===== config.mk =====
export PLATFORM = ihp-sg13g2
export DESIGN_NAME = ssi_encoder_master
export DESIGN_NICKNAME = d
export VERILOG_FILES = /design/src/rtl/ssi_pkg.sv /design/src/rtl/ssi_clk_gen.sv /design/src/rtl/ssi_encoder_master.sv
export SDC_FILE = /design/constraint.sdc
export NUM_CORES = 1
export LEC_CHECK = 0
export BUFFER_PORTS_ARGS = -buffer_cell sg13g2_buf_2
export CORE_ASPECT_RATIO = 0.9
export CORE_UTILIZATION = 35
export DETAILED_ROUTE_END_ITERATION = 7
export SETUP_SLACK_MARGIN = 0.15
export SYNTH_ARGS = -nofsm -noshare
export SYNTH_HDL_FRONTEND = slang
export SYNTH_SLANG_ARGS = --single-unit

===== constraint.sdc =====
create_clock -name sck -period 1.4 [get_ports sck]
set_input_delay 0.07 -clock sck [delete_from_list [all_inputs] [get_ports sck]]
set_output_delay 0.07 -clock sck [all_outputs]
set_load 0.02 [all_outputs]

===== src/rtl/ssi_pkg.sv =====
// Shared types and helpers for the SSI encoder master.
package ssi_pkg;

  typedef enum logic [1:0] {
    IDLE       = 2'd0,
    WAIT_READY = 2'd1,
    CLOCKING   = 2'd2,
    MONO       = 2'd3
  } state_t;

  // Gray-to-binary conversion. The field is zero-extended to 64 bits, so the
  // leading zeros decode to zeros. The low bits therefore equal the decode of
  // a field of any width <= 64.
  function automatic logic [63:0] gray2bin(input logic [63:0] g);
    logic [63:0] b;
    b[63] = g[63];
    for (int i = 62; i >= 0; i--) begin
      b[i] = b[i+1] ^ g[i];
    end
    return b;
  endfunction

endpackage


===== src/rtl/ssi_clk_gen.sv =====
// Encoder clock generator: half-period timing, enc_clk toggling, sample
// strobe on the last cycle of each high phase, and frame-bit counting.
module ssi_clk_gen import ssi_pkg::*; #(
  parameter int FRAME_BITS = 24,
  parameter int CLK_DIV    = 8
) (
  input  logic sck,
  input  logic rst_n,
  input  logic go,
  input  logic run,
  output logic enc_clk,
  output logic sample,
  output logic frame_done
);

  localparam int HC_W = $clog2(CLK_DIV) + 1;
  localparam int BC_W = $clog2(FRAME_BITS) + 1;

  logic [HC_W-1:0] half_cnt;
  logic [BC_W-1:0] bit_cnt;
  logic            half_last;

  assign half_last  = (half_cnt == HC_W'(CLK_DIV - 1));
  assign sample     = run && enc_clk && half_last;
  assign frame_done = sample && (bit_cnt == BC_W'(FRAME_BITS - 1));

  // Half-period counter and enc_clk; enc_clk stays high after the final sample
  always_ff @(posedge sck or negedge rst_n) begin
    if (!rst_n) begin
      enc_clk  <= 1'b1;
      half_cnt <= '0;
      bit_cnt  <= '0;
    end else if (go) begin
      enc_clk  <= 1'b0;
      half_cnt <= '0;
      bit_cnt  <= '0;
    end else if (run) begin
      if (half_last) begin
        half_cnt <= '0;
        if (!enc_clk) begin
          enc_clk <= 1'b1;
        end else if (!frame_done) begin
          enc_clk <= 1'b0;
          bit_cnt <= bit_cnt + 1'b1;
        end
      end else begin
        half_cnt <= half_cnt + 1'b1;
      end
    end else begin
      enc_clk  <= 1'b1;
      half_cnt <= '0;
    end
  end

endmodule


===== src/rtl/ssi_encoder_master.sv =====
// SSI master for absolute rotary encoders: request handling, ready wait,
// frame capture, monoflop check and position extraction.
module ssi_encoder_master import ssi_pkg::*; #(
  parameter int FRAME_BITS    = 24,
  parameter int POS_MSB       = 21,
  parameter int POS_LSB       = 3,
  parameter int CLK_DIV       = 8,
  parameter int MONO_CYCLES   = 200,
  parameter int READY_TIMEOUT = 1000,
  parameter int PERIOD        = 2000,
  parameter int GRAY          = 1
) (
  input  logic                     sck,
  input  logic                     rst_n,
  input  logic                     start,
  input  logic                     auto_en,
  input  logic                     miso,
  output logic                     enc_clk,
  output logic [POS_MSB-POS_LSB:0] encoder_val,
  output logic                     data_valid,
  output logic                     frame_err,
  output logic                     busy
);

  localparam int POS_W   = POS_MSB - POS_LSB + 1;
  localparam int PT_W    = $clog2(PERIOD) + 1;
  localparam int CNT_MAX = (READY_TIMEOUT > MONO_CYCLES) ? READY_TIMEOUT : MONO_CYCLES;
  localparam int CNT_W   = $clog2(CNT_MAX) + 1;

  state_t                  state;
  logic                    miso_m, miso_s;
  logic [PT_W-1:0]         per_cnt;
  logic                    per_exp;
  logic                    req;
  logic [CNT_W-1:0]        cnt;
  logic                    mono_done;
  logic [FRAME_BITS-1:0]   shift;
  logic [POS_W-1:0]        field;
  logic [63:0]             dec64;
  logic                    go, run, sample, frame_done;
  logic                    unused_bits;

  assign per_exp = auto_en && (per_cnt == PT_W'(PERIOD - 1));
  assign req     = start || per_exp;
  assign go      = ((state == IDLE) && req && miso_s) || ((state == WAIT_READY) && miso_s);
  assign run     = (state == CLOCKING);
  assign field   = shift[POS_MSB:POS_LSB];
  assign dec64   = (GRAY != 0) ? gray2bin(64'(field)) : 64'(field);
  assign unused_bits = ^{dec64[63:POS_W], shift};

  ssi_clk_gen #(
    .FRAME_BITS (FRAME_BITS),
    .CLK_DIV    (CLK_DIV)
  ) u_clk_gen (
    .sck        (sck),
    .rst_n      (rst_n),
    .go         (go),
    .run        (run),
    .enc_clk    (enc_clk),
    .sample     (sample),
    .frame_done (frame_done)
  );

  // Two-flop synchroniser for the asynchronous encoder data line
  always_ff @(posedge sck or negedge rst_n) begin
    if (!rst_n) begin
      miso_m <= 1'b0;
      miso_s <= 1'b0;
    end else begin
      miso_m <= miso;
      miso_s <= miso_m;
    end
  end

  // Auto-mode period timer: free-runs while enabled, reloads on expiry
  always_ff @(posedge sck or negedge rst_n) begin
    if (!rst_n) begin
      per_cnt <= '0;
    end else if (!auto_en || per_exp) begin
      per_cnt <= '0;
    end else begin
      per_cnt <= per_cnt + 1'b1;
    end
  end

  // Acquisition FSM; the result cycle is spent in MONO so requests there drop
  always_ff @(posedge sck or negedge rst_n) begin
    if (!rst_n) begin
      state       <= IDLE;
      busy        <= 1'b0;
      data_valid  <= 1'b0;
      frame_err   <= 1'b0;
      encoder_val <= '0;
      shift       <= '0;
      cnt         <= '0;
      mono_done   <= 1'b0;
    end else begin
      data_valid <= 1'b0;
      frame_err  <= 1'b0;
      if (sample) begin
        shift <= {shift[FRAME_BITS-2:0], miso_s};
      end
      case (state)
        IDLE: begin
          cnt <= '0;
          if (req) begin
            busy  <= 1'b1;
            state <= miso_s ? CLOCKING : WAIT_READY;
          end
        end
        WAIT_READY: begin
          if (miso_s) begin
            state <= CLOCKING;
            cnt   <= '0;
          end else if (cnt == CNT_W'(READY_TIMEOUT - 1)) begin
            frame_err <= 1'b1;
            busy      <= 1'b0;
            state     <= IDLE;
          end else begin
            cnt <= cnt + 1'b1;
          end
        end
        CLOCKING: begin
          if (frame_done) begin
            state     <= MONO;
            cnt       <= '0;
            mono_done <= 1'b0;
          end
        end
        MONO: begin
          if (mono_done) begin
            mono_done <= 1'b0;
            busy      <= 1'b0;
            state     <= IDLE;
          end else if (cnt == CNT_W'(MONO_CYCLES - 1)) begin
            mono_done <= 1'b1;
            if (miso_s) begin
              encoder_val <= dec64[POS_W-1:0];
              data_valid  <= 1'b1;
            end else begin
              frame_err <= 1'b1;
            end
          end else begin
            cnt <= cnt + 1'b1;
          end
        end
        default: state <= IDLE;
      endcase
    end
  end

endmodule


==> impl_metrics.tcl, run 1 <==
set metrics [dict create \
    final_antenna_net_count 0 \
    syn-instance-count 440 \
    p_leak_nw 768 \
    r2r_start "shift[21]" \
    hp-start "start" \
    cts.htree.levels 4 \
    tns_ps -128 \
    setup_slack_ps -54.1 \
    max_cap_viol_count 0 \
    rows 36 \
    cts_root_buf "buf_8" \
    grt_use_total_pct 5.35 \
    hold_class "primary input to register" \
    avgSynthCellArea_sq_um 17.5 \
    grt_max_degree 17 \
    crit_path_start_kind "register" \
    nWellTaps 0 \
    worstPathArrival_ps 1640 \
    wl_per_cell_um 22.2 \
    die_h_um 176 \
    cts_tree "done" \
    cts_buffer_depth 2 \
    layout.nets 587 \
    die_w_um 191 \
    cp.required_ps 1580 \
    start_util_pct 36.3 \
    status "finished with violations" \
    irDropWorstVdd_mv 7.95 \
    final_hold_viol_count 0 \
    grt_antenna_before_repair 0 \
    cts_buffers 17 \
    fmax_mhz 688 \
    multiInputGateArea_sq_um 3480 \
    drc 0 \
    holdPathStages 5 \
    drt_iter0_drc 157 \
    reg2reg_slack_ps -50 \
    grt-ovfl-total 0 \
    timing.rr.end "encoder_val[1]" \
    mappedNetlistNets 445 \
    clkTransAtPathRegs_ps 30 \
    tightestPinTransition_ps 297 \
    grt_first_pass_wirelength_um 21300 \
    p_total_w 0.00665 \
    portBuffers 27 \
    min_period_over_period_pct 104 \
    regArea_sq_um 4080 \
    synth_seq_area_share_pct 52.7 \
    synth_area_sq_um 7710 \
    drv_fanout 1 \
    postLayoutCellArea_sq_um 10100 \
    instances_no_fill 593 \
    final_max_slew_viol_count 0 \
    maxSlewHeadroom_pct 88.2 \
    worstPathMaxFanout 7 \
    place_ws_ps -44.5 \
    ys_ff_latch 83 \
    drt-vias-per-instance 5.93 \
    worst-setup-path-type "register to register" \
    nFillCells 1216 \
    ff2ff_path_depth 9 \
    num_antenna_cells 0 \
    place_congestion 0.458 \
    first_global_vias 3618 \
    drive_gt1_share_pct 19.7 \
    dp_cells 530 \
    synth_cell_types 30 \
    drt_pass1_iterations 4 \
    power_density_nw_per_um2 662 \
    rsz0062_at_grt "true" \
    hpwlAfterDp_um 9340 \
    period_needed_ps 1450 \
    insertion_delay_ps 300 \
    die-area_sq_um 33700 \
    fin_worst_skew_ps 4.85 \
    area_growth_pct 30.4 \
    ys_warn_count 1 \
    violations "fanout limit, setup timing" \
    clock-sinks 83 \
    end_kind "register" \
    route.vias.total 3519 \
    io_pins 28 \
    placed_area_sq_um 8490 \
    holdPathEnd "busy" \
    setup_viol 5 \
    routed_wl_um 13200 \
    core_sq_um 21200 \
]
## synth_stat cells (all sizes together)
master   n  area, sq um
nand2b  14          127
nor2b    1         9.07
and4     3         43.5
nand3b   4         50.8
nand2   46          334
or2      5         45.4
nor4    16          196
a21o    10          127
nand3   10         90.7
or4      6         90.7
or3      1         12.7
mux2    19          347
and2     7         63.5
nor3     9         88.9
and3     4         50.8
inv     14         76.2
xnor2   27          392
xor2    18          261
dfrbpq  83         4070
a21oi   15          136
o21ai   56          508
nand4    8         87.1
nor2    36          261
buf     28          247
## per-layer routing
metal	share of wire, %	vias to the layer above	wire length (um)	track usage, %
Metal5	0	-	0	0
Metal3	43	59	5710	8.68
Metal2	54	1584	7170	13.1
Metal4	2.1	0	281	0.0659
Metal1	-	1876	-	-
## cells in the final DEF, fill, tap and decap left out, drive strengths merged, types with 10 or more instances in the layout
master | Yosys | layout
a21o | 10 | 10
a21oi | 15 | 15
buf | 28 | 165
dfrbpq | 83 | 83
inv | 14 | 27
mux2 | 19 | 19
nand2 | 46 | 46
nand2b | 14 | 14
nand3 | 10 | 10
nor2 | 36 | 36
nor4 | 16 | 16
o21ai | 56 | 56
xnor2 | 27 | 27
xor2 | 18 | 18
## how the worst max path moves through the flow
stage	start	slack (ps)	cells after the start	endpoint
after global placement	cnt[2]	-20	8	encoder_val[1]
after detailed placement	cnt[2]	-40	9	encoder_val[1]
final	shift[21]	-50	9	encoder_val[1]
after floorplan	shift[14]	-40	7	encoder_val[1]
after CTS	shift[21]	20	9	encoder_val[3]
after global routing	shift[21]	-150	9	encoder_val[3]
## area by class of cell
class / instances / area share [%]
sequential: 83 / 40.6
multi-input combinational: 315 / 34.6
timing repair buffer: 151 / 15.9
clock buffer: 17 / 7.45
inverter: 14 / 0.776
clock inverter: 13 / 0.704
## state kept, by name (all words and copies together), names as in the netlist, 2 cells and up
name	flops
cnt	11
encoder_val	19
per_cnt	12
shift	22
state	2
u_clk_gen.bit_cnt	6
u_clk_gen.half_cnt	4
## stage by stage
step	hold WS, ps	util, %
final	152	47.4
after global routing	192	47.4
after CTS	6.14	45.5
after detailed placement	162	40.0
after global placement	163	40.0
after floorplan	102	-
## where the power goes
part | internal (W) | switching [W]
combinational | 0.000270 | 0.000401
sequential | 0.00341 | 0.0000593
clock | 0.00174 | 0.000774
total | 0.00542 | 0.00123
## critical path: stages, from the launching register on
cell	delay [ps]
dfrbpq_2	200
xor2_1	180
a21oi_2	70
o21ai_1	130
nand4_1	180
buf_8	130
buf_1	90
nor4_1	160
or4_1	130
or4_1	70
## repair_timing
action,4_1_cts,5_1_grt
pin swaps,31,24
hold buffers,2,1
setup buffers,15,15
hold endpoints to repair,4,3
setup endpoints to repair,43,60
resized for setup,24,39
## kinds of logic after synthesis
logic type             after synthesis  share of synthesized area [%]
AO/OA/AOI/OAI                       81                           10.0
XOR/XNOR                            45                           8.47
flip-flops                          83                           52.7
multiplexers                        19                           4.49
buffers and inverters               42                           4.19
AND/OR/NAND/NOR                    170                           20.1
Note: power is estimated with default switching activity, not from simulation.
==> run 2: changes to the inputs <==
--- a/config.mk
+++ b/config.mk
@@ -5,7 +5,7 @@
 export SDC_FILE = /design/constraint.sdc
 export NUM_CORES = 1
 export LEC_CHECK = 0
-export BUFFER_PORTS_ARGS = -buffer_cell sg13g2_buf_2
+export BUFFER_PORTS_ARGS = -buffer_cell sg13g2_buf_4
 export CORE_ASPECT_RATIO = 0.9
 export CORE_UTILIZATION = 35
 export DETAILED_ROUTE_END_ITERATION = 7
==> run 2 against run 1 <==
  * Count of clock-buffer cells in the layout unchanged
  * Sequential share of layout area decreased by 0.31 points
  * Utilization increased by 0.47 points
  * Sequential power about the same
  * Final cell count increased by 3.0%
  * Critical path depth unchanged
  * Design area increased by 0.99%
  * The flow still finishes with violations (fanout limit, setup timing)
  * Largest power group unchanged
==> impl_metrics.tcl, run 2 (same netlist as run 1, synthesis figures left out) <==
set metrics [dict create \
    ff2ff_path_depth 9 \
    route.vias.total 3588 \
    drt_iter0_drc 202 \
    irDropWorstVdd_mv 6.46 \
    timing.rr.end "encoder_val[1]" \
    period_needed_ps 1480 \
    drv_fanout 1 \
    r2r_start "shift[21]" \
    die_w_um 191 \
    holdPathStages 4 \
    area_growth_pct 31.7 \
    drt_pass1_iterations 4 \
    largest_register_ffs 22 \
    holdPathEnd "u_clk_gen.bit_cnt[5]" \
    portBuffers 27 \
    final_hold_viol_count 0 \
    final_antenna_net_count 0 \
    power_density_nw_per_um2 662 \
    die-area_sq_um 33700 \
    tns_ps -137 \
    die_h_um 176 \
    place_congestion 0.460 \
    worst-setup-path-type "register to register" \
    grt_antenna_before_repair 0 \
    final_max_slew_viol_count 0 \
    insertion_delay_ps 300 \
    reg_top3 "shift: 22 flops, encoder_val: 19 flops, per_cnt: 12 flops" \
    reg2reg_slack_ps -80 \
    cts.htree.levels 4 \
    grt_first_pass_wirelength_um 21700 \
    final_common_cell "buf_1" \
    tightestPinTransition_ps 315 \
    core_sq_um 21200 \
    violations "fanout limit, setup timing" \
    status "finished with violations" \
    fin_worst_skew_ps 4.50 \
    min_period_over_period_pct 106 \
    worstPathMaxFanout 8 \
    cp.required_ps 1580 \
    hold_ws_ps 91.0 \
    regMostFlops "shift" \
    final_cell_mix "110 x buf_1, 71 x dfrbpq_1, 56 x o21ai_1" \
    p_leak_nw 758 \
    hold_class "primary input to register" \
    clock-sinks 83 \
    io_pins 28 \
    nWellTaps 0 \
    start_util_pct 36.3 \
    num_antenna_cells 0 \
    drt-vias-per-instance 5.87 \
    crit_path_start_kind "register" \
    first_global_vias 3625 \
    routed_wl_um 13500 \
    rows 36 \
    hp-start "start" \
    grt_max_degree 17 \
    hpwlAfterDp_um 9110 \
    cts_buffer_depth 2 \
    drive_gt1_share_pct 19.6 \
    setup_slack_ps -80.6 \
    layout.nets 605 \
    cts_root_buf "buf_8" \
    rsz0062_at_grt "true" \
    wl_per_cell_um 22.1 \
    cts_tree "done" \
    clkTransAtPathRegs_ps 30 \
    grt_use_total_pct 5.48 \
    grt-ovfl-total 0 \
    setup_viol 5 \
    worstPathArrival_ps 1660 \
    end_kind "register" \
    maxSlewHeadroom_pct 87.4 \
    max_cap_viol_count 0 \
    drc 0 \
    fmax_mhz 675 \
    cts_buffers 17 \
]
==> run 2: cell count changes in the layout (fill, tap and decap cells not counted), moves of 3 or more <==
cell and delta:
buf_2 -31, dfrbpq_1 -5, nand2_1 +3, buf_8 +3, buf_16 -7, buf_1 +21, dfrbpq_2 +5, buf_4 +32
nand2_2 -3
==> run 2: repair_timing <==
item                       4_1_cts  5_1_grt
setup buffers                   33       17
pin swaps                       32       26
cloned                           0        0
setup endpoints to repair       41       64
hold endpoints to repair         6        0
hold buffers                     3        0
gates resized for setup         23       42
==> run 2: worst max path at each step <==
stage | cells past startpoint | endpoint | from
finish | 9 | encoder_val[1] | shift[21]
CTS | 9 | encoder_val[2] | cnt[4]
detailed placement | 9 | encoder_val[2] | cnt[2]
floorplan | 7 | encoder_val[1] | shift[14]
global route | 9 | encoder_val[1] | shift[21]
global placement | 9 | encoder_val[2] | cnt[3]
==> run 2: report_power, final <==
part           internal [W]  switching (W)
Clock               0.00174       0.000778
Combinational      0.000318       0.000413
Sequential          0.00341      0.0000614
Total               0.00547        0.00125
==> run 2: worst max-delay path: stages (launching register included) <==
cell      delay [ps]
dfrbpq_2         190
xnor2_1          150
a21o_1           170
nand4_1           60
nand4_1          170
buf_8            130
buf_1             70
nor4_1           200
or4_1            160
or4_1             70
==> run 2: area by class of cell <==
| class | count | area, sq um |
|---|---|---|
| clock buffer | 17 | 749 |
| clock inverter | 13 | 70.8 |
| fill | 1232 | 11100 |
| inverter | 14 | 78.0 |
| multi-input combinational | 315 | 3480 |
| sequential | 83 | 4090 |
| timing repair buffer | 169 | 1690 |
==> run 2: per-layer routing <==
metal	track usage, %	routed length, um	share of wire, %	up-vias
Metal5	0	0	0	-
Metal4	0	186	1.4	0
Metal3	8.53	5780	43	47
Metal2	13.9	7540	56	1632
Metal1	-	-	-	1909
==> run 2: stage by stage <==
| step | std cells | setup WS, ps | instance area, sq um | utilization (%) | power (W) |
|---|---|---|---|---|---|
| after floorplan | 440 | -35.1 | 7780 | - | 0.00392 |
| after global placement | 528 | -13.0 | 8600 | 40.5 | 0.00409 |
| after detailed placement | 528 | -59.5 | 8600 | 40.5 | 0.00412 |
| after CTS | 594 | 31.2 | 9780 | 46.1 | 0.00669 |
| after global routing | 611 | -145 | 10200 | 47.8 | 0.00695 |
| final | 611 | -80.6 | 10200 | 47.8 | 0.00672 |
==> run 3: changes to the inputs <==
--- a/config.mk
+++ b/config.mk
@@ -7,7 +7,7 @@
 export LEC_CHECK = 0
 export BUFFER_PORTS_ARGS = -buffer_cell sg13g2_buf_4
 export CORE_ASPECT_RATIO = 0.9
-export CORE_UTILIZATION = 35
+export CORE_UTILIZATION = 25
 export DETAILED_ROUTE_END_ITERATION = 7
 export SETUP_SLACK_MARGIN = 0.15
 export SYNTH_ARGS = -nofsm -noshare
==> run 3 against run 2 <==
  * The run still ends with fanout limit, setup timing unresolved
  * Die area rose by 32%
  * Routed wire length rose by 2.8%
  * Register-to-register slack improved by 40 ps
  * Total power fell by 0.55%
  * Global-route usage fell by 1.4 points
  * Highest routed layer is now Metal5
  * Utilization fell by 14 points
  * Design area fell by 1.0%
  * Clock skew barely moved
  * Via count fell by 1.7%
  * Critical path depth fell by 1
  * Non-clock buffer count fell by 26
==> impl_metrics.tcl, run 3 (same netlist as run 1, synthesis figures left out) <==
set metrics [dict create \
    status "finished with violations" \
    violations "fanout limit, setup timing" \
    reg2reg_slack_ps -40 \
    instances_no_fill 585 \
    die-area_sq_um 44400 \
    cts_buffer_depth 2 \
    multiInputGateArea_sq_um 3490 \
    area_growth_pct 30.4 \
    fin_worst_skew_ps 4.64 \
    setup_slack_ps -40.6 \
    power_density_nw_per_um2 665 \
    place_congestion 0.453 \
    crit_path_start_kind "register" \
    period_needed_ps 1440 \
    drt-vias-per-instance 6.03 \
    hp-start "start" \
    hpwlAfterDp_um 9570 \
    final_antenna_net_count 0 \
    timing.rr.end "encoder_val[1]" \
    irDropWorstVdd_mv 11.4 \
    rsz0062_at_grt "true" \
    p_leak_nw 1320 \
    ff2ff_path_depth 8 \
    fmax_mhz 694 \
    dp_cells 516 \
    die_w_um 220 \
    worst-setup-path-type "register to register" \
    start_util_pct 25.7 \
    final_max_slew_viol_count 0 \
    min_period_over_period_pct 103 \
    max_cap_viol_count 0 \
    holdPathStages 5 \
    routed_wl_um 13900 \
    cts_root_buf "buf_8" \
    r2r_start "shift[9]" \
    io_pins 28 \
    wl_per_cell_um 23.7 \
    drc 0 \
    p_total_w 0.00669 \
    worstPathArrival_ps 1620 \
    nFillCells 1893 \
    drt_iter0_drc 152 \
    nWellTaps 0 \
    final_hold_viol_count 0 \
    layout.nets 579 \
    hold_class "primary input to register" \
    drv_fanout 1 \
    tightestPinTransition_ps 335 \
    insertion_delay_ps 300 \
    grt_max_degree 17 \
    worstPathMaxFanout 8 \
    drive_gt1_share_pct 20.0 \
    cp.required_ps 1580 \
    regMostFlops "shift" \
    grt-ovfl-total 0 \
    grt_antenna_before_repair 0 \
    die_h_um 202 \
    setup_viol 5 \
    cts_buffers 17 \
    route.vias.total 3527 \
    regArea_sq_um 4090 \
    holdPathEnd "busy" \
    grt_first_pass_wirelength_um 21300 \
    core_sq_um 30000 \
    cp-startpoint "shift[9]" \
    first_global_vias 3537 \
    clkTransAtPathRegs_ps 30 \
    cts.htree.levels 4 \
    rows 43 \
    num_antenna_cells 0 \
    portBuffers 27 \
    final_common_cell "buf_1" \
    reg_top3 "shift: 22 flops, encoder_val: 19 flops, per_cnt: 12 flops" \
    final_cell_mix "85 x buf_1, 72 x dfrbpq_1, 56 x o21ai_1" \
    end_kind "register" \
    grt_use_total_pct 4.04 \
    maxSlewHeadroom_pct 86.6 \
    clock-sinks 83 \
    cts_tree "done" \
    largest_register_ffs 22 \
    drt_pass1_iterations 4 \
]
-- run 3: cell count changes in the layout (fill, tap and decap cells not counted), sizes merged --
cell | previous run | this run
buf | 183 | 157
-- run 3: area by class of cell --
class | count | area share (%)
repair buffers | 143 | 15.7
flip-flops and latches | 83 | 40.6
multi-input cells | 315 | 34.7
clock buffers | 17 | 7.45
clock inverters | 13 | 0.704
inverters | 14 | 0.776
-- run 3: worst max-delay path by stage --
stage	endpoint	cells after the start	slack, ps
global route	cnt[8]	10	-120
finish	encoder_val[1]	8	-40
floorplan	encoder_val[1]	7	-40
detailed placement	encoder_val[6]	9	-30
CTS	encoder_val[6]	9	8
global placement	encoder_val[1]	8	10
-- run 3: what timing repair did --
action,4_1_cts,5_1_grt
hold endpoints to repair,7,0
resized for setup,18,43
hold buffers,3,0
setup buffers,11,25
pin swaps,18,41
setup endpoints to repair,41,60
-- run 3: through the flow --
step / setup TNS [ps] / setup WS, ps / instance area [sq um] / utilization (%) / hold WS, ps
floorplan: -35.1 / -35.1 / 7780 / - / 102
global placement: 0 / 15.0 / 8540 / 28.4 / 162
detailed placement: -102 / -35.0 / 8540 / 28.4 / 162
CTS: 0 / 8.19 / 9580 / 31.9 / 121
global route: -1530 / -118 / 10100 / 33.5 / 149
finish: -75.9 / -40.6 / 10100 / 33.5 / 125
-- run 3: critical path: stages, from the launching register on --
cell and delay, ps:
dfrbpq_1 200, xnor2_1 130, xnor2_1 170, xor2_1 150, buf_2 160, nor3_2 70
and2_1 80, or4_1 210, or4_1 160
-- run 3: report_power, final --
group / internal, W / total, W / switching [W]
Combinational: 0.000283 / 0.000679 / 0.000395
Clock: 0.00174 / 0.00253 / 0.000792
Sequential: 0.00341 / 0.00348 / 0.0000664
Total: 0.00543 / 0.00669 / 0.00125
-- run 3: per-layer routing --
layer   GRT usage (%)  wire (um)
Metal5              0         12
Metal3           6.74       6090
Metal4              0        290
Metal2           9.67       7490
